===== src/rtl/regfile_sequencer.sv =====
// Command sequencer for a small register file: latches a 9-bit command and
// walks it through one or two execute cycles, driving the bus strobes and selects.
module regfile_sequencer (
   input  logic       CLK,
   input  logic       RST_bar,
   input  logic [8:0] CMD,
   input  logic       CMD_VALID,
   output logic       CMD_READY,
   output logic       ADDR_ASSERT_bar,
   output logic       ADDR_LOAD_bar,
   output logic       ADDR_INC,
   output logic       MAIN_ASSERT_bar,
   output logic       MAIN_LOAD_bar,
   output logic       LHS_ASSERT_bar,
   output logic       RHS_ASSERT_bar,
   output logic [2:0] ADDR_ASSERT_SEL,
   output logic [2:0] ADDR_LOAD_SEL,
   output logic [2:0] ADDR_INC_SEL,
   output logic [2:0] MAIN_ASSERT_SEL,
   output logic [2:0] MAIN_LOAD_SEL,
   output logic [2:0] LHS_ASSERT_SEL,
   output logic [2:0] RHS_ASSERT_SEL,
   output logic       MEM_READ_bar,
   output logic       ALU_ASSERT_bar,
   output logic       BUSY,
   output logic       DONE,
   output logic       ERR
);

   typedef enum logic [1:0] {IDLE = 2'd0, EX1 = 2'd1, EX2 = 2'd2} state_t;

   localparam logic [2:0] OP_MOV   = 3'd0;
   localparam logic [2:0] OP_INC16 = 3'd1;
   localparam logic [2:0] OP_FETCH = 3'd2;
   localparam logic [2:0] OP_ALU   = 3'd3;
   localparam logic [2:0] OP_ACOPY = 3'd4;

   typedef struct packed {
      logic       cmd_ready;
      logic       addr_assert_n;
      logic       addr_load_n;
      logic       addr_inc;
      logic       main_assert_n;
      logic       main_load_n;
      logic       lhs_assert_n;
      logic       rhs_assert_n;
      logic       mem_read_n;
      logic       alu_assert_n;
      logic       busy;
      logic       done;
      logic [2:0] addr_assert_sel;
      logic [2:0] addr_load_sel;
      logic [2:0] addr_inc_sel;
      logic [2:0] main_assert_sel;
      logic [2:0] main_load_sel;
      logic [2:0] lhs_assert_sel;
      logic [2:0] rhs_assert_sel;
   } out_t;

   // Strobe/select pattern for a given state and latched command. Outputs are
   // registered, so this is evaluated on the next-state values.
   function automatic out_t decode(input state_t st, input logic [8:0] c);
      out_t o;
      o = '{cmd_ready: 1'b0, addr_assert_n: 1'b1, addr_load_n: 1'b1, addr_inc: 1'b0,
            main_assert_n: 1'b1, main_load_n: 1'b1, lhs_assert_n: 1'b1, rhs_assert_n: 1'b1,
            mem_read_n: 1'b1, alu_assert_n: 1'b1, busy: 1'b0, done: 1'b0,
            default: 3'd0};
      case (st)
         IDLE: o.cmd_ready = 1'b1;
         EX1: begin
            o.busy      = 1'b1;
            o.done      = 1'b1;
            o.cmd_ready = 1'b1;
            case (c[8:6])
               OP_MOV: begin
                  o.main_assert_n   = 1'b0;
                  o.main_assert_sel = {1'b0, c[3:2]};
                  o.main_load_n     = 1'b0;
                  o.main_load_sel   = {1'b0, c[5:4]};
               end
               OP_INC16: begin
                  o.addr_inc     = 1'b1;
                  o.addr_inc_sel = {1'b0, c[5:4]};
               end
               OP_FETCH: begin
                  o.done            = 1'b0;
                  o.cmd_ready       = 1'b0;
                  o.addr_assert_n   = 1'b0;
                  o.addr_assert_sel = {1'b0, c[3:2]};
                  o.mem_read_n      = 1'b0;
                  o.main_load_n     = 1'b0;
                  o.main_load_sel   = {1'b0, c[5:4]};
               end
               OP_ALU: begin
                  o.lhs_assert_n   = 1'b0;
                  o.lhs_assert_sel = {1'b0, c[3:2]};
                  o.rhs_assert_n   = 1'b0;
                  o.rhs_assert_sel = {1'b0, c[1:0]};
                  o.alu_assert_n   = 1'b0;
                  o.main_load_n    = 1'b0;
                  o.main_load_sel  = {1'b0, c[5:4]};
               end
               OP_ACOPY: begin
                  o.addr_assert_n   = 1'b0;
                  o.addr_assert_sel = {1'b0, c[3:2]};
                  o.addr_load_n     = 1'b0;
                  o.addr_load_sel   = {1'b0, c[5:4]};
               end
               default: o.done = 1'b1;  // illegal opcode: no strobes
            endcase
         end
         EX2: begin
            o.busy         = 1'b1;
            o.done         = 1'b1;
            o.cmd_ready    = 1'b1;
            o.addr_inc     = 1'b1;
            o.addr_inc_sel = {1'b0, c[3:2]};
         end
         default: o.cmd_ready = 1'b1;
      endcase
      return o;
   endfunction

   state_t     state_r, state_s;
   logic [8:0] cmd_r, cmd_s;
   out_t       out_r, out_s;
   logic       err_r;
   logic       accept_s;

   // Next state and next latched command.
   always_comb begin
      accept_s = CMD_VALID & out_r.cmd_ready;
      state_s  = IDLE;
      cmd_s    = cmd_r;
      if (accept_s) begin
         state_s = EX1;
         cmd_s   = CMD;
      end else if ((state_r == EX1) && (cmd_r[8:6] == OP_FETCH)) begin
         state_s = EX2;
      end else begin
         state_s = IDLE;
      end
      out_s = decode(state_s, cmd_s);
   end

   // State, command latch, registered outputs and sticky error flag.
   always_ff @(posedge CLK) begin
      if (!RST_bar) begin
         state_r <= IDLE;
         cmd_r   <= 9'd0;
         out_r   <= decode(IDLE, 9'd0);
         err_r   <= 1'b0;
      end else begin
         state_r <= state_s;
         cmd_r   <= cmd_s;
         out_r   <= out_s;
         err_r   <= err_r | ((state_r == EX1) && (cmd_r[8:6] >= 3'd5));
      end
   end

   assign CMD_READY       = out_r.cmd_ready;
   assign ADDR_ASSERT_bar = out_r.addr_assert_n;
   assign ADDR_LOAD_bar   = out_r.addr_load_n;
   assign ADDR_INC        = out_r.addr_inc;
   assign MAIN_ASSERT_bar = out_r.main_assert_n;
   assign MAIN_LOAD_bar   = out_r.main_load_n;
   assign LHS_ASSERT_bar  = out_r.lhs_assert_n;
   assign RHS_ASSERT_bar  = out_r.rhs_assert_n;
   assign ADDR_ASSERT_SEL = out_r.addr_assert_sel;
   assign ADDR_LOAD_SEL   = out_r.addr_load_sel;
   assign ADDR_INC_SEL    = out_r.addr_inc_sel;
   assign MAIN_ASSERT_SEL = out_r.main_assert_sel;
   assign MAIN_LOAD_SEL   = out_r.main_load_sel;
   assign LHS_ASSERT_SEL  = out_r.lhs_assert_sel;
   assign RHS_ASSERT_SEL  = out_r.rhs_assert_sel;
   assign MEM_READ_bar    = out_r.mem_read_n;
   assign ALU_ASSERT_bar  = out_r.alu_assert_n;
   assign BUSY            = out_r.busy;
   assign DONE            = out_r.done;
   assign ERR             = err_r;

endmodule


===== config.mk =====
export PLATFORM = ihp-sg13g2
export DESIGN_NAME = regfile_sequencer
export DESIGN_NICKNAME = d
export VERILOG_FILES = /design/src/rtl/regfile_sequencer.sv
export SDC_FILE = /design/constraint.sdc
export NUM_CORES = 1
export LEC_CHECK = 0
export ABC_AREA = 1
export BUFFER_PORTS_ARGS = -buffer_cell sg13g2_buf_2
export CORE_MARGIN = 24
export CORE_UTILIZATION = 47
export CTS_CLUSTER_SIZE = 6
export DETAILED_ROUTE_END_ITERATION = 6
export GPL_ROUTABILITY_DRIVEN = 0
export PLACE_DENSITY_LB_ADDON = 0.15
export RECOVER_POWER = 50
export SYNTH_ARGS = -nofsm -noshare
export SYNTH_HDL_FRONTEND = slang
export SYNTH_SLANG_ARGS = --single-unit

===== constraint.sdc =====
create_clock -name CLK -period 1.5 [get_ports CLK]
set_input_delay 0.3 -clock CLK [delete_from_list [all_inputs] [get_ports CLK]]
set_output_delay 0.3 -clock CLK [all_outputs]
set_load 0.01 [all_outputs]

# ---- Word level (Yosys, flattened, before mapping)
# Cells that the tools add are included.
dict set report totals {
  n_memories 0
  output_inout_bits 34
  latchBits 0
  rom_bits 0
  inputBits 12
  word_cells 64
  reg_bits 44
  mem_bits_rw 0
}
dict set report op_classes {
  n_bitwise 2
  reduce_logical 11
  multipliers 0
  order_cmp 1
  shifts 0
  n_div 0
  add_sub_neg 0
  eq_ne 8
  muxes 15
}
# cell n
set op_table {}
lappend op_table {{3-bit AND reduction} 5}
lappend op_table {{3-bit by 2-bit equality test with 1-bit output, second input constant} 3}
lappend op_table {{9-bit 2-to-1 mux} 1}
lappend op_table {{2-bit 2-to-1 mux} 4}
lappend op_table {{1-bit 2-to-1 mux} 7}
lappend op_table {{3-bit case mux with 2 select lines} 1}
lappend op_table {{2-bit by 1-bit equality test with 1-bit output, second input constant} 2}
lappend op_table {{2-bit case mux with 2 select lines} 1}
lappend op_table {{3-bit by 1-bit equality test with 1-bit output, second input constant} 1}
lappend op_table {{3-bit equality test, second input constant} 1}
lappend op_table {{3-bit greater-or-equal comparator, second input constant} 1}
lappend op_table {{3-bit zero test} 1}
lappend op_table {{3-bit OR reduction} 1}
lappend op_table {{2-bit equality test, second input constant} 1}
lappend op_table {{1-bit logical AND} 2}
lappend op_table {{1-bit case mux with 2 select lines} 1}
lappend op_table {{2-bit AND reduction} 1}
lappend op_table {{2-bit OR reduction} 1}
lappend op_table {{1-bit bitwise AND} 1}
lappend op_table {{1-bit OR} 1}

# ---- Longest topological paths before layout
# Gate-level depths: netlist of run 1.
dict set report logic_depth {
  word_depth 6
  depth_mapped 7
  ltp_nobuf 7
}

# ---- Worst setup path before layout of run 1
# Ideal clock, no wire load.
dict set report synth_timing {
  path_type {input to register}
  startpoint {in CMD_VALID}
  endpoint {reg out_r (netlist bit ADDR_ASSERT_bar)}
  required_time_ns 1.383
  slack_ns 0.584
  n_path_buf 0
  setup_time_ns 0.117
  arrival_time_ns 0.798
  stages 7
  path_cell_list {nand2_2 > nand2_1 > nand2_2 > inv_1 > nor2_1 > nand2_2 > and2_1}
}
dict set report synth_via {
  elab_chain_cells 5
  elab_cells_between_ends 9
  cone_classes {eq/ne (3); mux (3); bitwise (1); reduce/logical (2)}
}
# element line
set synth_rtl {}
lappend synth_rtl {{from (decl)} 7} ;# input logic CMD_VALID,
lappend synth_rtl {{1-bit bitwise AND *} 132} ;# accept_s = CMD_VALID & out_r.cmd_ready;
lappend synth_rtl {{9-bit 2-to-1 mux} 135} ;# if (accept_s) begin
lappend synth_rtl {{3-bit equality test / 3-bit by 2-bit equality test with 1-bit output (equally long branches)} 74} ;# case (c[8:6])
lappend synth_rtl {{2-bit OR reduction (no source line)} n/a}
lappend synth_rtl {{1-bit 2-to-1 mux} 74}
lappend synth_rtl {{to (signal assigned)} 151} ;# out_r <= decode(IDLE, 9'd0);
lappend synth_rtl {{to (signal assigned)} 156} ;# out_r <= out_s;
lappend synth_rtl {{to (decl)} 126} ;# out_t out_r, out_s;
# Every way passes the cells marked *; elsewhere a longest branch is shown, timed or not.
# A chain may end at the register's enable or synchronous reset.

==> impl_metrics.json, run 1 <==
{
  "p_leak_nw": 122,
  "tapCellCount": 0,
  "port_buffers": 38,
  "syn_to_final_growth_pct": 26.0,
  "regArea_mm2": 0.00171,
  "critPathKind": "reg -> reg",
  "r2r-start": "MEM_READ_bar",
  "maxCapViolCount": 0,
  "hold_buffers": 0,
  "synth_warnings": 1,
  "path_clk_slew_ns": 0.04,
  "route.metal4.wl_um": 27,
  "grt_pass1_wl_um": 7380,
  "hp-start": "RST_bar",
  "fin_nets": 234,
  "start_util_pct": 51.2,
  "crit_top_cell": "nor2_1",
  "cts_setup_buffers": 0,
  "dr_wl_metal3_um": 2160,
  "rrSetupSlack_ns": 0.32,
  "drtIter0Drc": 92,
  "rsz0062_at_grt": "no",
  "hold-path-cell-count": 3,
  "multi_input_area_um2": 675,
  "synth_area_mm2": 0.00258,
  "finalHoldViolations": 0,
  "crit_arrival_ns": 1.27,
  "max_stage_delay_ns": 0.28,
  "required_ns": 1.59,
  "routed.top_layer": "Metal4",
  "syn_area_per_cell_um2": 18.3,
  "powerDensity_mw_per_mm2": 568,
  "ys_seq_area_share_pct": 66.5,
  "period_share_pct": 78.8,
  "drv_slew": 0,
  "worst_pin_slew_ns": 0.192,
  "via_per_inst": 4.52,
  "clock_skew_ns": 0.00306,
  "cts-htree-levels": 3,
  "tritoncts": "done",
  "setup_viol": 0,
  "fin_tns_setup_ns": 0,
  "p_total_w": 0.00184,
  "synth.distinct_cells": 20,
  "synth_cells": 141,
  "drive_gt1_share_pct": 12.9,
  "r2r_end": "LHS_ASSERT_SEL[0]",
  "cp_max_fo": 8,
  "antenna_found_initial": 0,
  "worst_skew_pair.late_latency_ns": 0.22,
  "ant_nets": 0,
  "die_w_um": 122,
  "utilization_pct": 64.5,
  "dp_cells": 211,
  "min_path_type": "in -> reg",
  "timing.slew.headroom_pct": 92.3,
  "antenna_cells": 0,
  "drv_fanout": 0,
  "dp_slack_ns": 0.296,
  "dp_hpwl_um": 3880,
  "die_y_um": 122,
  "core_mm2": 0.00503,
  "grt_overflow": 0,
  "cp-start-kind": "register",
  "critical_path.slowest_cell": "dfrbpq_1",
  "status": "finished clean",
  "cp-end-kind": "register",
  "reg2regPathDepth": 5,
  "fin_crit_ns": 1.18,
  "nFillCells": 273,
  "ys_ff_latch": 35,
  "cts.sinks": 35,
  "vdd_ir_drop_max_mv": 4.43,
  "rows": 18,
  "fmax_mhz": 847,
  "die_area_mm2": 0.0149,
  "grt_pass1_vias": 1116,
  "ios": 46,
  "drc": 0,
  "drt-total-wl_um": 4680,
  "drt-metal2-wl_um": 2490,
  "cts_root_buf": "buf_4",
  "fin_cells": 225,
  "firstDrtPassIters": 4,
  "numCtsBuffers": 9,
  "cts_resized": 0,
  "crit_chain": "nand2_2 > buf_1 > nor2_1 > nand3_1 > nor2_1",
  "fin_ws_ns": 0.319,
  "grt_max_degree": 9,
  "hold_path_end": "state_r[1]",
  "wire_per_inst_um": 20.8,
  "clockBufferDepth": 2,
  "track_usage_pct": 4.80,
  "dr_total_vias": 1017
}
==> where the power goes <==
group / internal [W] / switching (W) / total (W)
logic: 0.0000389 / 0.0000779 / 0.000117
registers: 0.00128 / 0.00000740 / 0.00129
clock network: 0.000229 / 0.000208 / 0.000437
==> worst max path at each step <==
stage	startpoint	endpoint	slack, ns	cells after the start
global route	MEM_READ_bar	LHS_ASSERT_SEL[1]	0.17	5
CTS	MEM_READ_bar	MAIN_LOAD_SEL[1]	0.35	6
floorplan	CMD_VALID	ADDR_ASSERT_bar	0.58	7
global placement	CMD_VALID	RHS_ASSERT_SEL[0]	0.36	6
detailed placement	CMD_VALID	ADDR_ASSERT_SEL[1]	0.30	7
finish	MEM_READ_bar	LHS_ASSERT_SEL[0]	0.32	5
==> metrics by stage <==
step / hold slack, ns / cell area, um^2
after CTS: 0.272 / 3310
after global placement: 0.299 / 3150
after floorplan: 0.306 / 2870
final: 0.288 / 3250
after detailed placement: 0.300 / 3150
after global routing: 0.274 / 3250
==> flip-flops by register name, indices dropped and copies added (netlist names), 2 cells and up <==
signal           flops
ADDR_INC_SEL         2
RHS_ASSERT_SEL       2
state_r              2
ADDR_ASSERT_SEL      2
MAIN_LOAD_SEL        2
ADDR_LOAD_SEL        2
cmd_r                9
MAIN_ASSERT_SEL      2
LHS_ASSERT_SEL       2
==> layout by cell type, fill, tap and decap left out <==
master     n
nand2_2    5
nor2_2     1
buf_4      9
tiehi     35
and2_1     1
buf_1     29
a21o_1     1
nand3_1    9
nand2b_1   5
nor2_1    29
nor3_1     4
o21ai_1    3
nand2b_2   1
inv_1     17
dfrbpq_1  35
nor2b_1    4
buf_2     13
tielo      7
a21oi_1    7
nand2_1   10
==> cell type report <==
class                      instances  area share, %
sequential                        35           52.8
multi-input combinational         80           20.8
timing repair buffer              42           10.1
tie                               42           9.39
clock buffer                       9           4.02
inverter                          12           2.01
clock inverter                     5          0.838
==> worst max-delay path: cells and delay by family (launching register included) <==
kind	cells	cell delay (ns)
buf+inv	1	0.16
flops	1	0.28
simple gates	4	0.60
==> kinds of logic after synthesis <==
kind of cell | after synthesis | share of synthesized area, %
AOI/OAI and AO/OA | 11 | 4.01
buffers and inverters | 24 | 5.99
DFF | 35 | 66.5
and+or+nand+nor | 69 | 22.9
other | 2 | 0.563
==> routing by layer <==
layer	GRT usage, %	up-vias
Metal4	0	0
Metal5	0	-
Metal1	-	580
Metal2	12.0	430
Metal3	7.73	7
==> cells in the mapped netlist <==
cell | number | area [um^2]
nand2b_1 | 5 | 45.4
inv_1 | 12 | 65.3
nor3_2 | 1 | 16.3
nand3_1 | 9 | 81.6
buf_2 | 1 | 9.07
nor2_2 | 2 | 21.8
a21o_1 | 1 | 12.7
nor3_1 | 3 | 27.2
nor2_1 | 28 | 203
tielo | 1 | 7.26
and2_1 | 1 | 9.07
nand2_2 | 7 | 76.2
dfrbpq_1 | 35 | 1710
buf_1 | 11 | 79.8
nand2b_2 | 1 | 14.5
a21oi_1 | 7 | 63.5
nor2b_1 | 4 | 36.3
o21ai_1 | 3 | 27.2
nand2_1 | 8 | 58.1
tiehi | 1 | 7.26
(Power assumes the default switching activity.)
==> inputs of run 2 (changes only) <==
--- a/config.mk
+++ b/config.mk
@@ -5,7 +5,7 @@
 export SDC_FILE = /design/constraint.sdc
 export NUM_CORES = 1
 export LEC_CHECK = 0
-export ABC_AREA = 1
+export ABC_AREA = 0
 export BUFFER_PORTS_ARGS = -buffer_cell sg13g2_buf_2
 export CORE_MARGIN = 24
 export CORE_UTILIZATION = 47
==> constraint.sdc (replaced) <==
create_clock -name CLK -period 1.2 [get_ports CLK]
set_input_delay 0.24 -clock CLK [delete_from_list [all_inputs] [get_ports CLK]]
set_output_delay 0.24 -clock CLK [all_outputs]
set_load 0.01 [all_outputs]
==> impl_metrics.json, run 2 <==
{
  "status": "finished clean",
  "drtIter0Drc": 36,
  "grt_overflow": 0,
  "numCtsBuffers": 9,
  "grt_pass1_vias": 929,
  "cts_setup_buffers": 0,
  "yosysMostFrequentCell": "dfrbpq_1",
  "rsz0062_at_grt": "no",
  "firstDrtPassIters": 4,
  "port_buffers": 38,
  "fmax_mhz": 1110,
  "placed_area_mm2": 0.00288,
  "critical_path.slowest_cell": "dfrbpq_1",
  "required_ns": 1.29,
  "setup_viol": 0,
  "wire_per_inst_um": 22.1,
  "grt_pass1_wl_um": 6420,
  "crit_arrival_ns": 0.99,
  "fin_tns_setup_ns": 0,
  "fin_hold_ws_ns": 0.172,
  "yosys.area.top_type": "dfrbpq_1",
  "antenna_cells": 0,
  "fin_crit_ns": 0.898,
  "worst_pin_slew_ns": 0.220,
  "ys_ff_latch": 32,
  "maxCapViolCount": 0,
  "track_usage_pct": 4.59,
  "dp_hpwl_um": 3560,
  "grt_max_degree": 9,
  "worst_skew_pair.late_latency_ns": 0.22,
  "ios": 46,
  "drv_fanout": 0,
  "drc": 0,
  "core_mm2": 0.00480,
  "timing.slew.headroom_pct": 91.2,
  "syn_to_final_growth_pct": 25.9,
  "clock_skew_ns": 0.00343,
  "ant_nets": 0,
  "top_register": "cmd_r",
  "cp-start-kind": "register",
  "tritoncts": "done",
  "synth_area_mm2": 0.00234,
  "drt-total-wl_um": 4260,
  "hold_buffers": 0,
  "die_y_um": 119,
  "powerDensity_mw_per_mm2": 696,
  "synth.distinct_cells": 27,
  "synthTopCellsByArea": "dfrbpq_1, and2_1, nand2_1",
  "finalHoldViolations": 0,
  "path_clk_slew_ns": 0.04,
  "cts_resized": 0,
  "vdd_ir_drop_max_mv": 2.73,
  "drv_slew": 0,
  "p_leak_nw": 126,
  "yosys_most_used_dff": "dfrbpq_1",
  "fin_area_mm2": 0.00295,
  "tapCellCount": 0,
  "cp_max_fo": 6,
  "synth_common_cells": "dfrbpq_1, nand2_1, and2_1",
  "die_w_um": 119,
  "min_path_type": "in -> reg",
  "drive_gt1_share_pct": 13.5,
  "clockBufferDepth": 2,
  "start_util_pct": 48.8,
  "synth_warnings": 1,
  "synth_top_area_share_pct": 66.9,
  "via_per_inst": 4.65,
  "crit_chain": "nand2_1 > buf_1 > nand4_1 > a21oi_1",
  "dp_cells": 184,
  "cp-end-kind": "register",
  "ys_seq_area_share_pct": 66.9,
  "antenna_found_initial": 0,
  "dr_total_vias": 898,
  "period_share_pct": 74.8,
  "cts-htree-levels": 3,
  "max_stage_delay_ns": 0.21,
  "cts_root_buf": "buf_4",
  "rows": 18,
  "synth_cells": 119,
  "fin_nets": 207,
  "largest_reg_flops": 6,
  "cts.sinks": 32,
  "syn_area_per_cell_um2": 19.7,
  "critPathKind": "reg -> reg",
  "die_area_mm2": 0.0141,
  "fin_cells": 193,
  "final_cell_mix": "dfrbpq_1, tiehi, buf_1"
}
==> run 2: layer usage <==
metal   track usage, %  vias up  wire length, um
Metal5               0        -                0
Metal4               0        0               34
Metal3            7.27        8             1920
Metal2            11.6      377             2310
Metal1               -      513                -
==> run 2: final cells by class <==
cell class                 instances  area (um^2)
multi-input combinational         64          601
inverter                           8         43.5
sequential                        32         1570
fill                             269         1850
timing repair buffer              41          325
tie                               39          283
clock buffer                       9          131
==> run 2: worst paths after layout <==
| path | cells after the start | slack [ns] | start | endpoint |
|---|---|---|---|---|
| worst min-delay path | 2 | 0.17 | CMD[0] | RHS_ASSERT_SEL[0] |
| worst max register to register | 4 | 0.30 | MEM_READ_bar | ADDR_INC |
| worst min register to register | 2 | 0.30 | cmd_r[2] | ADDR_INC_SEL[0] |
| worst max-delay path | 4 | 0.30 | MEM_READ_bar | ADDR_INC |
==> run 2: cell families (layout without fill, tap and decap cells) <==
family	count (synthesis)	after routing	synth area share, %
AO/OA/AOI/OAI	10	10	4.10
XOR/XNOR	1	1	0.619
buffers and inverters	21	58	6.27
flip-flops	32	32	66.9
multiplexers	1	1	0.774
other	2	39	0.619
AND/OR/NAND/NOR	52	52	20.7
==> run 2: power breakdown <==
group | internal [W] | total (W) | switching (W)
Sequential | 0.00145 | 0.00145 | 0.00000553
Clock | 0.000273 | 0.000496 | 0.000223
Combinational | 0.0000359 | 0.000104 | 0.0000676
Total | 0.00176 | 0.00205 | 0.000296
==> run 2: per-stage QoR <==
| stage | setup slack [ns] | power [W] | util, % |
|---|---|---|---|
| 2_1_floorplan | 0.414 | 0.00153 | - |
| 3_3_place_gp | 0.263 | 0.00157 | 59.9 |
| 3_5_place_dp | 0.200 | 0.00158 | 59.9 |
| 4_1_cts | 0.314 | 0.00208 | 62.6 |
| 5_1_grt | 0.234 | 0.00213 | 61.5 |
| 6_report | 0.302 | 0.00205 | 61.5 |
==> run 2: critical path, delay by kind of cell, from the launching register on <==
family | cells | cell delay, ns
simple gates | 2 | 0.30
flops | 1 | 0.21
compound gates | 1 | 0.10
buf+inv | 1 | 0.17
==> inputs of run 3 (changes only) <==
==> constraint.sdc (replaced) <==
create_clock -name CLK -period 0.9 [get_ports CLK]
set_input_delay 0.18 -clock CLK [delete_from_list [all_inputs] [get_ports CLK]]
set_output_delay 0.18 -clock CLK [all_outputs]
set_load 0.01 [all_outputs]
==> impl_metrics.json, run 3 (same netlist as run 2, synthesis figures left out) <==
{
  "required_ns": 0.97,
  "critical_path.slowest_cell": "dfrbpq_1",
  "grt_max_degree": 9,
  "ios": 46,
  "clockBufferDepth": 2,
  "crit_arrival_ns": 0.90,
  "antenna_cells": 0,
  "timing.slew.headroom_pct": 92.6,
  "p_total_w": 0.00276,
  "cp_max_fo": 4,
  "finalHoldViolations": 0,
  "wire_per_inst_um": 21.7,
  "cts.sinks": 32,
  "start_util_pct": 48.8,
  "port_buffers": 38,
  "antenna_found_initial": 0,
  "fin_tns_setup_ns": 0,
  "fin_nets": 213,
  "ant_nets": 0,
  "drv_slew": 0,
  "die_y_um": 119,
  "crit_chain": "nor2b_1 > nand4_1 > buf_2 > a22oi_1",
  "crit_family": "simple AND/OR/NAND/NOR gates",
  "die_area_mm2": 0.0141,
  "critPathKind": "reg -> reg",
  "min_path_type": "in -> reg",
  "drv_fanout": 0,
  "regArea_mm2": 0.00157,
  "hold_buffers": 0,
  "powerDensity_mw_per_mm2": 917,
  "die_w_um": 119,
  "tapCellCount": 0,
  "grt_overflow": 0,
  "setup_viol": 0,
  "syn_to_final_growth_pct": 28.3,
  "final_cell_mix": "tiehi, buf_1, dfrbpq_1",
  "top_register": "cmd_r",
  "cp-end-kind": "register",
  "fin_crit_ns": 0.829,
  "grt_pass1_vias": 936,
  "core_mm2": 0.00480,
  "maxCapViolCount": 0,
  "p_leak_nw": 119,
  "cp_num_buf_inv": 1,
  "cp-start-kind": "register",
  "cts-htree-levels": 3,
  "largest_reg_flops": 6,
  "grt_pass1_wl_um": 6290,
  "dp_hpwl_um": 3500,
  "clock_skew_ns": 0.00265,
  "worst_skew_pair.late_latency_ns": 0.21,
  "dr_total_vias": 946,
  "path_clk_slew_ns": 0.04,
  "rrSetupSlack_ns": 0.07,
  "max_stage_delay_ns": 0.17,
  "drtIter0Drc": 48,
  "rows": 18,
  "drt-total-wl_um": 4320,
  "via_per_inst": 4.75,
  "fmax_mhz": 1210,
  "multi_input_area_um2": 613,
  "cts_root_buf": "buf_4",
  "firstDrtPassIters": 4,
  "period_share_pct": 92.1,
  "drc": 0,
  "nFillCells": 277,
  "track_usage_pct": 4.39,
  "worst_pin_slew_ns": 0.186,
  "drive_gt1_share_pct": 15.1,
  "rsz0062_at_grt": "no",
  "vdd_ir_drop_max_mv": 4.57,
  "tritoncts": "done",
  "status": "finished clean",
  "numCtsBuffers": 9
}
[run 3: path summary, 6_finish.rpt]
kind / startpoint / depth (start not counted) / to
setup / recovery: state_r[0] / 4 / ADDR_INC_SEL[1]
hold / removal: CMD[0] / 2 / RHS_ASSERT_SEL[0]
setup reg to reg: state_r[0] / 4 / ADDR_INC_SEL[1]
hold reg to reg: ERR / 2 / ERR
[run 3: stage by stage]
step | hold WS (ns) | area [um^2] | worst slack, ns | instances | util, %
after detailed placement | 0.290 | 2910 | 0.0465 | 188 | 60.5
after global placement | 0.285 | 2910 | 0.0554 | 188 | 60.5
final | 0.111 | 3010 | 0.0714 | 199 | 62.7
after floorplan | 0.266 | 2610 | 0.114 | 156 | -
after CTS | 0.105 | 3040 | 0.0242 | 197 | 63.3
after global routing | 0.0925 | 3010 | 0.0293 | 199 | 62.7
[run 3: cell type report]
cell class,instances,share of cell area [%]
clock buffers,9,4.34
inverters,8,1.45
multi-input cells,64,20.4
flip-flops and latches,32,52.2
tie cells,39,9.41
repair buffers,47,12.2
[run 3: power breakdown]
group	internal (W)	switching [W]
clock network	0.000364	0.000308
registers	0.00193	0.00000762
logic	0.0000522	0.0000931
[run 3: per-layer routing]
layer / global-route usage (%) / up-vias / wire length (um)
Metal5: 0 / - / 0
Metal4: 0 / 0 / 22
Metal3: 7.02 / 6 / 1960
Metal2: 11.0 / 414 / 2330
Metal1: - / 526 / -
[run 3: what timing repair did]
action                                  CTS  global route
gates resized for setup                   0             3
endpoints found under the setup margin    0            10
setup buffers                             0             2
